<file path="src/rtl/gray_ptr_fifo_if.sv">
// Producer/consumer handshake bundle for gray_ptr_fifo.
// master = the user side, slave = the FIFO.
interface gray_ptr_fifo_if #(
    parameter int DATA_W = 8
);
    logic              wr_en;
    logic [DATA_W-1:0] wr_data;
    logic              full;
    logic              rd_en;
    logic [DATA_W-1:0] rd_data;
    logic              empty;

    modport master (output wr_en, wr_data, rd_en, input full, rd_data, empty);
    modport slave  (input wr_en, wr_data, rd_en, output full, rd_data, empty);
endinterface

</file>
<file path="src/rtl/gray_ptr_fifo.sv">
// Single-clock FIFO built with the dual-clock pointer-crossing structure:
// Gray pointers pass through 2-flop synchronisers, so the flags are conservative.
module gray_ptr_fifo #(
    parameter int DATA_W = 8,
    parameter int ADDR_W = 4
) (
    input  logic           clk,
    input  logic           rst_n,
    gray_ptr_fifo_if.slave bus
);
    localparam int PTR_W = ADDR_W + 1;
    localparam int DEPTH = 1 << ADDR_W;
    localparam logic [PTR_W-1:0] PTR_ONE = PTR_W'(1);

    logic [DATA_W-1:0] mem [DEPTH];

    logic [PTR_W-1:0]  wr_ptr_bin, wr_ptr_gray, wr_ptr_gray_sync1, wr_ptr_gray_sync2;
    logic [PTR_W-1:0]  rd_ptr_bin, rd_ptr_gray, rd_ptr_gray_sync1, rd_ptr_gray_sync2;
    logic [PTR_W-1:0]  wr_ptr_bin_d, wr_ptr_gray_d, rd_ptr_bin_d, rd_ptr_gray_d;
    logic [DATA_W-1:0] rd_data_q, rd_data_d;
    logic              full, empty, wr_fire, rd_fire;

    // Flags compare a local pointer against the synchronised (lagging) remote one.
    assign empty   = (rd_ptr_gray == wr_ptr_gray_sync2);
    assign full    = (wr_ptr_gray == {~rd_ptr_gray_sync2[PTR_W-1:PTR_W-2],
                                       rd_ptr_gray_sync2[PTR_W-3:0]});
    assign wr_fire = bus.wr_en && !full;
    assign rd_fire = bus.rd_en && !empty;

    always_comb begin
        wr_ptr_bin_d = wr_ptr_bin;
        rd_ptr_bin_d = rd_ptr_bin;
        rd_data_d    = rd_data_q;
        if (wr_fire) wr_ptr_bin_d = wr_ptr_bin + PTR_ONE;
        if (rd_fire) begin
            rd_ptr_bin_d = rd_ptr_bin + PTR_ONE;
            rd_data_d    = mem[rd_ptr_bin[ADDR_W-1:0]];
        end
        wr_ptr_gray_d = wr_ptr_bin_d ^ (wr_ptr_bin_d >> 1);
        rd_ptr_gray_d = rd_ptr_bin_d ^ (rd_ptr_bin_d >> 1);
    end

    always_ff @(posedge clk) begin
        if (!rst_n) begin
            wr_ptr_bin        <= '0;
            wr_ptr_gray       <= '0;
            rd_ptr_bin        <= '0;
            rd_ptr_gray       <= '0;
            wr_ptr_gray_sync1 <= '0;
            wr_ptr_gray_sync2 <= '0;
            rd_ptr_gray_sync1 <= '0;
            rd_ptr_gray_sync2 <= '0;
            rd_data_q         <= '0;
        end else begin
            wr_ptr_bin        <= wr_ptr_bin_d;
            wr_ptr_gray       <= wr_ptr_gray_d;
            rd_ptr_bin        <= rd_ptr_bin_d;
            rd_ptr_gray       <= rd_ptr_gray_d;
            wr_ptr_gray_sync1 <= wr_ptr_gray;
            wr_ptr_gray_sync2 <= wr_ptr_gray_sync1;
            rd_ptr_gray_sync1 <= rd_ptr_gray;
            rd_ptr_gray_sync2 <= rd_ptr_gray_sync1;
            rd_data_q         <= rd_data_d;
        end
    end

    // Storage is never cleared; reset only discards it by zeroing the pointers.
    always_ff @(posedge clk) begin
        if (rst_n && wr_fire) mem[wr_ptr_bin[ADDR_W-1:0]] <= bus.wr_data;
    end

    assign bus.full    = full;
    assign bus.empty   = empty;
    assign bus.rd_data = rd_data_q;
endmodule

</file>
<file path="src/flat_wrapper.sv">
// flat-port wrapper written by rule: the top's interface ports become plain ports
module gray_ptr_fifo_flat 
#(
    parameter int DATA_W = 8,
    parameter int ADDR_W = 4
)
  (clk, rst_n, bus_wr_en, bus_wr_data, bus_rd_en, bus_full, bus_rd_data, bus_empty);
  gray_ptr_fifo_if #(.DATA_W(DATA_W)) bus_i ();
  input  logic clk;
  input  logic rst_n;
  input wire logic [$bits(bus_i.wr_en)-1:0] bus_wr_en;
  input wire logic [$bits(bus_i.wr_data)-1:0] bus_wr_data;
  input wire logic [$bits(bus_i.rd_en)-1:0] bus_rd_en;
  output wire logic [$bits(bus_i.full)-1:0] bus_full;
  output wire logic [$bits(bus_i.rd_data)-1:0] bus_rd_data;
  output wire logic [$bits(bus_i.empty)-1:0] bus_empty;
  assign bus_i.wr_en = bus_wr_en;
  assign bus_i.wr_data = bus_wr_data;
  assign bus_i.rd_en = bus_rd_en;
  assign bus_full = bus_i.full;
  assign bus_rd_data = bus_i.rd_data;
  assign bus_empty = bus_i.empty;
  gray_ptr_fifo #(.DATA_W(DATA_W), .ADDR_W(ADDR_W)) u_core (.clk(clk), .rst_n(rst_n), .bus(bus_i));
endmodule
</file>
<file path="config.mk">
export PLATFORM = asap7
export DESIGN_NAME = gray_ptr_fifo_flat
export DESIGN_NICKNAME = d
export VERILOG_FILES = /design/src/rtl/gray_ptr_fifo_if.sv /design/src/rtl/gray_ptr_fifo.sv /design/src/flat_wrapper.sv
export SDC_FILE = /design/constraint.sdc
export NUM_CORES = 1
export LEC_CHECK = 0
export ABC_AREA = 0
export BUFFER_PORTS_ARGS = -buffer_cell BUFx2_ASAP7_75t_R
export CORE_MARGIN = 1
export CORE_UTILIZATION = 50
export CORNER = BC
export DETAILED_ROUTE_END_ITERATION = 6
export PLACE_DENSITY = 0.78
export SLEW_MARGIN = 20
export SYNTH_ARGS = -nofsm -noshare
export SYNTH_HDL_FRONTEND = slang
export SYNTH_SLANG_ARGS = --single-unit
</file>
<file path="constraint.sdc">
# times in ps, capacitances in fF
create_clock -name clk -period 610 [get_ports clk]
set_input_delay 91.5 -clock clk [delete_from_list [all_inputs] [get_ports clk]]
set_output_delay 91.5 -clock clk [all_outputs]
set_load 5 [all_outputs]
</file>
==> results of run 1 <==
==> per-stage QoR <==
stage	std cells	hold slack (ps)	cell area (sq um)	power, W
2_1_floorplan	897	33.1	119	0.000652
3_3_place_gp	949	34.0	114	0.000665
3_5_place_dp	949	34.3	114	0.000666
4_1_cts	981	34.5	122	0.00108
5_1_grt	981	35.1	122	0.00110
6_report	981	34.5	122	0.00108
==> cells by family (layout without fill, tap and decap cells) <==
logic type                Yosys count  after routing  share of synthesized area, %
DFF                               174            174                          42.7
buffers and inverters             169            141                          11.2
xor gates and xnor gates           19             19                          2.59
and+or+nand+nor                   300            300                          22.6
AOI/OAI and AO/OA                 235            235                          20.9
==> registers in the layout (all words and copies together) (netlist names) <==
signal / cells
u_core.bus.rd_data: 8
u_core.mem: 128
u_core.rd_ptr_bin: 4
u_core.rd_ptr_gray: 5
u_core.rd_ptr_gray_sync1: 5
u_core.rd_ptr_gray_sync2: 5
u_core.wr_ptr_bin: 4
u_core.wr_ptr_gray: 5
u_core.wr_ptr_gray_sync1: 5
u_core.wr_ptr_gray_sync2: 5
==> how the worst min path moves through the flow <==
| stage | to | cells past startpoint | from | slack, ps |
|---|---|---|---|---|
| detailed placement | u_core.mem[10][2] | 1 | u_core.mem[10][2] | 34 |
| CTS | u_core.mem[10][2] | 1 | u_core.mem[10][2] | 35 |
| global placement | u_core.mem[10][2] | 1 | u_core.mem[10][2] | 34 |
| floorplan | u_core.mem[10][5] | 1 | u_core.mem[10][5] | 33 |
| global route | u_core.mem[15][5] | 1 | u_core.mem[15][5] | 35 |
| finish | u_core.mem[10][2] | 1 | u_core.mem[10][2] | 35 |
==> power by group through the flow <==
stage / registers, W / logic (W) / clock network [W]
floorplan: 0.000520 / 0.000133 / 0
global placement: 0.000522 / 0.000142 / 0
detailed placement: 0.000523 / 0.000143 / 0
CTS: 0.000508 / 0.000144 / 0.000431
global route: 0.000509 / 0.000150 / 0.000443
finish: 0.000508 / 0.000144 / 0.000428
==> routing by layer <==
metal	vias up	share of wire (%)	wire, um	GRT usage, %
M1	2839	-	-	-
M5	0	2.0	39	2.02
M4	44	7.8	153	1.94
M6	0	0	0	0
M3	294	50	981	16.6
M7	-	0	0	0
M2	3813	40	796	19.1
==> layout make-up <==
type | count | area [sq um] | share of cell area, %
clock buffers | 20 | 4.48 | 3.67
flip-flops and latches | 174 | 50.8 | 41.6
clock inverters | 12 | 3.16 | 2.59
well taps | 112 | 3.27 | 2.68
inverters | 86 | 3.76 | 3.08
repair buffers | 23 | 1.71 | 1.40
multi-input cells | 554 | 54.8 | 45.0
==> worst max-delay path: stages, from the launching register on <==
cell      delay [ps]
DFFHQNx1          50
XNOR2x1           20
OR5x1             85
INVx1             18
BUFx2             23
==> cell usage in the layout (no fill, tap or decap), drive strengths merged, types with 7 or more instances in the layout <==
master,Yosys,routed
AOI221,8,8
OA21,10,10
OA211,57,57
NOR2,85,85
CKINVDC,0,8
NAND2,104,104
AO32,7,7
XNOR2,11,11
AND3,23,23
AND4,8,8
OR3,24,24
AND2,52,52
DFFHQN,174,174
AO21,113,113
BUF,83,43
OAI21,40,40
INV,86,90
XOR2,8,8
==> out/qor.txt, run 1 <==
Worst Setup End Kind = output pin
Final Hold Viols = 0
Synth top cells by count = 174 x DFFHQNx1, 102 x AO21x1, 100 x NAND2x1, 86 x INVx1, 85 x NOR2x1
fill count = 1134
Die ar. = 303 sq um
CP Data Required Time = 519 ps
Sw Ratio = 26.9%
Max-slew headroom = 46.8%
Via Count = 6990
fin util = 52.4%
Critical Path Start = u_core.wr_ptr_gray[4]
Distinct cells, synth = 29
Comb power frac = 13.3%
fmax = 2.82 GHz
CP startpoint kind = flip-flop
reg-to-reg setup timing slack = 322 ps
Yosys top cell by area = DFFHQNx1
antenna cells = 0
Worst Skew = 5.59 ps
GRT overflow = 0
leakage = 81.1 nW
Row Count = 56
die height = 17.4 um
pin slew with the least headroom to its limit = 170 ps
net count after synthesis = 909
top cell type's share of synthesized area = 42.7%
Critical Path Fanout Max = 25
CP endpoint = bus_full
Syn-to-layout area delta = 2.59%
vias in the first global route = 6226
Ports = 22
worst reg2reg path startpoint = u_core.rd_ptr_bin[2]
worst skew pair latency = 66 ps
port bufs = 21
Max Cap Violations = 0
Initial Util = 51.1%
H-tree depth = 4
Arr. time, crit path = 263 ps
setup violators final = 0
final slew viol count = 0
post-DP HPWL = 1300 um
CTS Buffer Depth = 2
# nets final = 868
worst r2r dst = u_core.bus.rd_data[3]
Seq pwr share = 47.0%
Synth area leaders = DFFHQNx1 43%, AO21x1 7.5%, NAND2x1 7.4%
WS Path Type = reg -> out
Detailed Route WL = 1970 um
total CTS buffers = 17
Pint = 0.000789 W
largest net degree at the start of global routing = 66
Final min period = 354 ps
Final period util = 58.1%
worst setup margin = 256 ps
core area = 233 sq um
count leader, synth = DFFHQNx1
Detailed Routing Iterations Pass 1 = 4
root buf cell = BUFx4
chip width = 17.4 um
Primary FF master, synth = DFFHQNx1
clock share of power = 39.6%
power density cells = 8850 nW/um^2
Cells after Synth = 897
Mean Syn Cell Area = 0.133 sq um
CTS Hold Buffers Added = 0
Post-DRT Antenna Nets = 0
Syn Std Cell Area = 119 sq um
post-synthesis async set-or-reset flop share = 0%
DR vias/cell = 7.13
Total GRT Usage = 8.15%
CTS clk-pin slew, worst paths = 14 ps
yosys warns = 1
global-route wire length before repair = 3130 um
unrepaired setup endpoints after global routing = false
placer congestion estimate = 0.571
pre-CTS setup slack = 296 ps
CTS tree = built
HP Class = reg -> reg
status = complete, no violations
number of gates resized after CTS = 0
initial DRC count = 177
residual DRC count = 0
Sw Pwr = 0.000290 W
post-route setup TNS = 0 ps
post-CTS setup buffers = 0
Peak VDD IR = 2.73 mV
register area share after synthesis = 42.7%
synthesized flop and latch total = 174
DR WL/cell = 2.01 um
layout cell share with drive strength beyond 1 = 24.5%
R2R depth = 5
Clock Sinks = 174
Note: power is estimated with default switching activity, not from simulation.
==> run 2, diff against run 1 <==
--- a/config.mk
+++ b/config.mk
@@ -5,13 +5,13 @@
 export SDC_FILE = /design/constraint.sdc
 export NUM_CORES = 1
 export LEC_CHECK = 0
-export ABC_AREA = 0
+export ABC_AREA = 1
 export BUFFER_PORTS_ARGS = -buffer_cell BUFx2_ASAP7_75t_R
 export CORE_MARGIN = 1
 export CORE_UTILIZATION = 50
 export CORNER = BC
 export DETAILED_ROUTE_END_ITERATION = 6
-export PLACE_DENSITY = 0.78
+export PLACE_DENSITY = 0.81
 export SLEW_MARGIN = 20
 export SYNTH_ARGS = -nofsm -noshare
 export SYNTH_HDL_FRONTEND = slang
==> constraint.sdc (replaced) <==
# times in ps, capacitances in fF
create_clock -name clk -period 310 [get_ports clk]
set_input_delay 46.5 -clock clk [delete_from_list [all_inputs] [get_ports clk]]
set_output_delay 46.5 -clock clk [all_outputs]
set_load 5 [all_outputs]
==> run 2 against run 1 <==
Clock power is 83% higher; count of clock-buffer cells in the layout is 2 lower; global-route usage is 1.1 points higher; synthesized cell count is 25% higher; first-iteration DRC count is 2.8% lower; sequential power is 90% higher; combinational power is 140% higher; die area is 18% higher; routed wire length is 35% higher; flip-flop and latch count stayed put; core utilization is 0.48 points higher; synthesized area is 21% higher; critical path type unchanged; largest cell class unchanged; largest power group unchanged.
==> out/qor.txt, run 2 <==
status = complete, no violations (unchanged)
GRT overflow = 0 (unchanged)
pin slew with the least headroom to its limit = 145 ps (was 170 ps)
Distinct cells, synth = 26 (was 29)
placed instance area = 143 sq um (was 114 sq um)
unrepaired setup endpoints after global routing = false (unchanged)
commonest non-fill, non-tap cells in the layout = 173 x INVx1, 173 x DFFHQNx1, 170 x OAI21x1 (was 173 x DFFHQNx1, 102 x AO21x1, 100 x NAND2x1)
Critical Path Fanout Max = 5 (was 25)
Die ar. = 359 sq um (was 303 sq um)
power density cells = 14000 nW/um^2 (was 8850 nW/um^2)
Arr. time, crit path = 201 ps (was 263 ps)
largest net degree at the start of global routing = 44 (was 66)
initial DRC count = 172 (was 177)
top cell type's share of synthesized area = 35.3% (was 42.7%)
placer congestion estimate = 0.559 (was 0.571)
worst setup margin = 62.4 ps (was 256 ps)
Max-slew headroom = 54.7% (was 46.8%)
layout cell share with drive strength beyond 1 = 12.9% (was 24.5%)
final slew viol count = 0 (unchanged)
Peak VDD IR = 5.87 mV (was 2.73 mV)
vias in the first global route = 8261 (was 6226)
worst skew pair latency = 66 ps (about the same)
Detailed Routing Iterations Pass 1 = 5 (was 4)
hold_ws = 10.1 ps (was 34.5 ps)
core area = 283 sq um (was 233 sq um)
post-CTS setup buffers = 0 (unchanged)
max FFs per register = 128 (unchanged)
global-route wire length before repair = 4230 um (was 3130 um)
DR WL/cell = 2.16 um (was 2.01 um)
CP Data Required Time = 264 ps (was 519 ps)
Final Hold Viols = 0 (unchanged)
reg-to-reg setup timing slack = 65 ps (was 322 ps)
port bufs = 21 (unchanged)
post-synthesis async set-or-reset flop share = 0% (unchanged)
HP Class = in -> reg (was reg -> reg)
post-route setup TNS = 0 ps (unchanged)
DR vias/cell = 7.34 (was 7.13)
Ports = 22 (unchanged)
dpl cells = 1198 (was 949)
Worst Skew = 5.92 ps (was 5.59 ps)
chip width = 19.0 um (was 17.4 um)
pre-CTS setup slack = 70.2 ps (was 296 ps)
residual DRC count = 0 (unchanged)
Detailed Route WL = 2660 um (was 1970 um)
Synth area leaders = DFFHQNx1 35%, OAI21x1 14%, NAND3x1 12% (was DFFHQNx1 43%, AO21x1 7.5%, NAND2x1 7.4%)
number of gates resized after CTS = 0 (unchanged)
CTS Buffer Depth = 2 (unchanged)
H-tree depth = 4 (unchanged)
Synth top cells by count = 174 x DFFHQNx1, 173 x INVx1, 170 x OAI21x1, 119 x NAND2x1, 110 x NAND3x1 (was 174 x DFFHQNx1, 102 x AO21x1, 100 x NAND2x1, 86 x INVx1, 85 x NOR2x1)
Primary FF master, synth = DFFHQNx1 (unchanged)
CTS clk-pin slew, worst paths = 16 ps (was 14 ps)
final instance area = 150 sq um (was 122 sq um)
WS Path Type = reg -> out (unchanged)
Post-DRT Antenna Nets = 0 (unchanged)
Max Cap Violations = 0 (unchanged)
crit-path cells = XOR2x1 -> NAND3x1 -> NOR2x1 -> BUFx2 (was XNOR2x1 -> OR5x1 -> INVx1 -> BUFx2)
Hold Path Cell Cnt = 3 (was 1)
Syn Std Cell Area = 144 sq um (was 119 sq um)
CP Depth = 4 (unchanged)
register area share after synthesis = 35.3% (was 42.7%)
Cells after Synth = 1120 (was 897)
Worst Setup End Kind = output pin (unchanged)
synthesized flop and latch total = 174 (unchanged)
CP max stage cell = DFFHQNx1 (was OR5x1)
Initial Util = 50.8% (was 51.1%)
CTS tree = built (unchanged)
R2R depth = 8 (was 5)
die height = 19.0 um (was 17.4 um)
slowest stage delay, CP = 53 ps (was 85 ps)
leakage = 92.4 nW (was 81.1 nW)
CP startpoint kind = flip-flop (unchanged)
Final period util = 79.9%
Final min period = 248 ps
# nets final = 1105 (was 868)
Clock Sinks = 174 (unchanged)
post-DP HPWL = 1760 um (was 1300 um)
Syn-to-layout area delta = 4.07% (was 2.59%)
fmax = 4.04 GHz
root buf cell = BUFx4 (unchanged)
Total GRT Usage = 9.20% (was 8.15%)
crit-path leading delay family = flip-flops (was simple AND/OR/NAND/NOR gates)
setup violators final = 0 (unchanged)
Mean Syn Cell Area = 0.128 sq um (was 0.133 sq um)
Non-Filler Instances = 1230 (was 981)
antenna cells = 0 (unchanged)
Bufs and invs on worst path = 1 (was 2)
Yosys top cell by area = DFFHQNx1 (unchanged)
Row Count = 62 (was 56)
total CTS buffers = 17 (unchanged)
yosys warns = 1 (unchanged)
Via Count = 9026 (was 6990)
count leader, synth = DFFHQNx1 (unchanged)
CTS Hold Buffers Added = 0 (unchanged)
net count after synthesis = 1132 (was 909)
run 2: power breakdown:
group	switching, W	internal [W]	total [W]
logic	0.000214	0.000124	0.000339
registers	0.0000311	0.000936	0.000967
clock network	0.000395	0.000390	0.000784
total	0.000640	0.00145	0.00209
run 2: kinds of logic (layout without fill, tap and decap cells):
kind of cell              count (synthesis)  count (layout)  synth area share (%)
and+or+nand+nor                         320             320                  26.0
buffers and inverters                   269             255                  11.6
xor gates and xnor gates                 10              10                  1.13
AOI/OAI and AO/OA                       347             347                  25.9
DFF                                     174             174                  35.3
run 2: cell type report:
cell class                 count  area [sq um]
sequential                   174          50.8
multi-input combinational    677          76.4
inverter                     175          7.68
clock buffer                  18          3.81
fill                        1345           133
tap                          124          3.62
clock inverter                14          3.12
timing repair buffer          48          4.30
run 2: layer usage:
| layer | up-vias | part of all wire (%) | wire [um] | GRT usage (%) |
|---|---|---|---|---|
| M4 | 36 | 11 | 298 | 2.36 |
| M1 | 3529 | - | - | - |
| M6 | 0 | 0 | 0 | 0 |
| M3 | 493 | 49 | 1310 | 18.3 |
| M7 | - | 0 | 0 | 0 |
| M5 | 0 | 1.3 | 34 | 1.81 |
| M2 | 4968 | 38 | 1020 | 22.3 |
run 2: worst min-delay path: stages:
cell and delay (ps):
BUFx2 24, OAI21x1 10, AOI21x1 6
run 2: worst paths after layout:
kind | start | to
worst max-delay path | u_core.wr_ptr_gray[4] | bus_full
worst min-delay path | rst_n | u_core.wr_ptr_gray[0]
worst max register to register | u_core.wr_ptr_gray[4] | u_core.mem[4][5]
worst min register to register | u_core.wr_ptr_gray_sync1[0] | u_core.wr_ptr_gray_sync2[0]
run 2: metrics by stage:
step | utilization [%] | power, W
final | 52.9 | 0.00209
after global routing | 52.9 | 0.00214
after CTS | 52.9 | 0.00209
after detailed placement | 50.4 | 0.00133
after global placement | 50.4 | 0.00133
after floorplan | - | 0.00130
==> run 3, diff against run 2 <==
--- a/config.mk
+++ b/config.mk
@@ -11,7 +11,7 @@
 export CORE_UTILIZATION = 50
 export CORNER = BC
 export DETAILED_ROUTE_END_ITERATION = 6
-export PLACE_DENSITY = 0.81
+export PLACE_DENSITY = 0.78
 export SLEW_MARGIN = 20
 export SYNTH_ARGS = -nofsm -noshare
 export SYNTH_HDL_FRONTEND = slang
==> constraint.sdc (replaced) <==
# times in ps, capacitances in fF
create_clock -name clk -period 240 [get_ports clk]
set_input_delay 36 -clock clk [delete_from_list [all_inputs] [get_ports clk]]
set_output_delay 36 -clock clk [all_outputs]
set_load 5 [all_outputs]
==> run 3 against run 2 <==
Combinational power increased by 33%; largest power group unchanged; sequential power increased by 29%; critical endpoint is now bus_empty; largest cell class unchanged; sequential share of layout area decreased by 0.69 points; critical path type unchanged.
==> out/qor.txt, run 3 (synthesis results as in run 2) <==
slowest stage delay, CP = 45 ps (was 53 ps)
core area = 283 sq um (unchanged)
placed instance area = 145 sq um (was 143 sq um)
max FFs per register = 128 (unchanged)
Final period util = 97.0%
Bufs and invs on worst path = 1 (unchanged)
GRT overflow = 0 (unchanged)
pin slew with the least headroom to its limit = 111 ps (was 145 ps)
max layer used = M5 (unchanged)
post-DP HPWL = 1850 um (was 1760 um)
port bufs = 21 (unchanged)
dpl cells = 1216 (was 1198)
CTS tree = built (unchanged)
leakage = 98.0 nW (was 92.4 nW)
antenna cells = 0 (unchanged)
Non-Filler Instances = 1252 (was 1230)
Clock Sinks = 174 (unchanged)
vias in the first global route = 8321 (was 8261)
Critical Path Fanout Max = 4 (was 5)
CTS Buffer Depth = 2 (unchanged)
final instance area = 153 sq um (was 150 sq um)
CTS clk-pin slew, worst paths = 18 ps (was 16 ps)
root buf cell = BUFx4 (unchanged)
global-route wire length before repair = 4310 um (was 4230 um)
Max Cap Violations = 0 (unchanged)
fill count = 1355 (was 1345)
crit-path leading delay family = flip-flops (unchanged)
residual DRC count = 0 (unchanged)
layout cell share with drive strength beyond 1 = 14.8% (was 12.9%)
Die ar. = 359 sq um (unchanged)
die height = 19.0 um (unchanged)
placer congestion estimate = 0.575 (was 0.559)
Peak VDD IR = 7.34 mV (was 5.87 mV)
fin util = 54.0% (was 52.9%)
HP Class = in -> reg (unchanged)
most common cell after layout, fill and taps aside = DFFHQNx1
total CTS buffers = 17 (unchanged)
setup violators final = 0 (unchanged)
Seq. cell area = 50.8 sq um (unchanged)
final slew viol count = 0 (unchanged)
Detailed Route WL = 2720 um (was 2660 um)
DR WL M3 = 1300 um (was 1310 um)
largest net degree at the start of global routing = 38 (was 44)
CP max stage cell = DFFHQNx1 (unchanged)
DR WL M4 = 266 um (was 298 um)
CP startpoint kind = flip-flop (unchanged)
post-route setup TNS = 0 ps (unchanged)
Detailed Routing Iterations Pass 1 = 3 (was 5)
chip width = 19.0 um (unchanged)
Final min period = 233 ps
# nets final = 1127 (was 1105)
Worst Skew = 6.82 ps (was 5.92 ps)
worst skew pair latency = 66 ps (about the same)
initial DRC count = 150 (was 172)
crit-path cells = XNOR2x2 -> NAND3x1 -> NOR2x1 -> BUFx2 (was XOR2x1 -> NAND3x1 -> NOR2x1 -> BUFx2)
fmax = 4.30 GHz
Worst Setup End Kind = output pin (unchanged)
Initial Util = 50.8% (unchanged)
H-tree depth = 4 (unchanged)
power density cells = 18500 nW/um^2 (was 14000 nW/um^2)
M2 WL = 1130 um (was 1020 um)
WS Path Type = reg -> out (unchanged)
hold_ws = 5.50 ps (was 10.1 ps)
commonest non-fill, non-tap cells in the layout = 173 x DFFHQNx1, 172 x INVx1, 170 x OAI21x1 (was 173 x INVx1, 173 x DFFHQNx1, 170 x OAI21x1)
DR WL/cell = 2.17 um (was 2.16 um)
Ports = 22 (unchanged)
Final Hold Viols = 0 (unchanged)
Max-slew headroom = 65.3% (was 54.7%)
status = complete, no violations (unchanged)
Post-DRT Antenna Nets = 0 (unchanged)
Syn-to-layout area delta = 6.23% (was 4.07%)
unrepaired setup endpoints after global routing = false (unchanged)
CP Data Required Time = 204 ps (was 264 ps)
Total GRT Usage = 9.37% (was 9.20%)
Row Count = 62 (unchanged)
area of the multi-input gates = 76.4 sq um (about the same)
Arr. time, crit path = 197 ps (was 201 ps)
Via Count = 9110 (was 9026)
DR vias/cell = 7.28 (was 7.34)
-- run 3: cell types whose count changed in the layout (fill, tap and decap cells not counted), sizes merged --
cell / delta
INV: -1
CKINVDC: -2
BUF: +25
-- run 3: power by group --
part / internal (W) / total [W] / switching (W)
clock: 0.000617 / 0.00113 / 0.000511
sequential: 0.00121 / 0.00125 / 0.0000400
combinational: 0.000170 / 0.000451 / 0.000281
-- run 3: per-stage QoR --
stage / setup slack [ps] / power [W]
after global placement: 27.8 / 0.00173
after global routing: 0.192 / 0.00289
after detailed placement: 25.1 / 0.00173
after floorplan: 24.1 / 0.00168
final: 7.21 / 0.00283
after CTS: 3.71 / 0.00283
-- run 3: worst min-delay path, cell delays in order --
cell	delay, ps
BUFx2	12
AND2x2	15
OAI21x1	7
AND3x1	12
-- run 3: per-layer routing --
layer | up-vias | global-route usage (%)
M7 | - | 0
M6 | 0 | 0
M5 | 0 | 1.28
M4 | 20 | 2.86
M3 | 467 | 18.0
M2 | 5050 | 23.5
M1 | 3573 | -
-- run 3: final timing paths --
path                                     from                           to  slack [ps]  cells past startpoint
setup / recovery        u_core.rd_ptr_gray[0]                    bus_empty           7                      4
hold / removal                      bus_rd_en         u_core.rd_ptr_bin[1]           6                      4
setup reg to reg        u_core.wr_ptr_gray[3]             u_core.mem[4][6]          16                      8
hold reg to reg   u_core.wr_ptr_gray_sync1[3]  u_core.wr_ptr_gray_sync2[3]          33                      1
-- run 3: area by class of cell --
| type | count | area share, % |
|---|---|---|
| multi-input cells | 677 | 50.0 |
| clock buffers | 21 | 3.14 |
| clock inverters | 11 | 1.54 |
| flip-flops and latches | 174 | 33.2 |
| repair buffers | 70 | 4.66 |
| well taps | 124 | 2.37 |
| inverters | 175 | 5.04 |
-- run 3: repair_timing --
action	CTS	global route
endpoints found under the setup margin	0	1
setup buffers	0	1
resized for setup	0	1
hold buffers	3	0
endpoints found under the hold margin	4	0
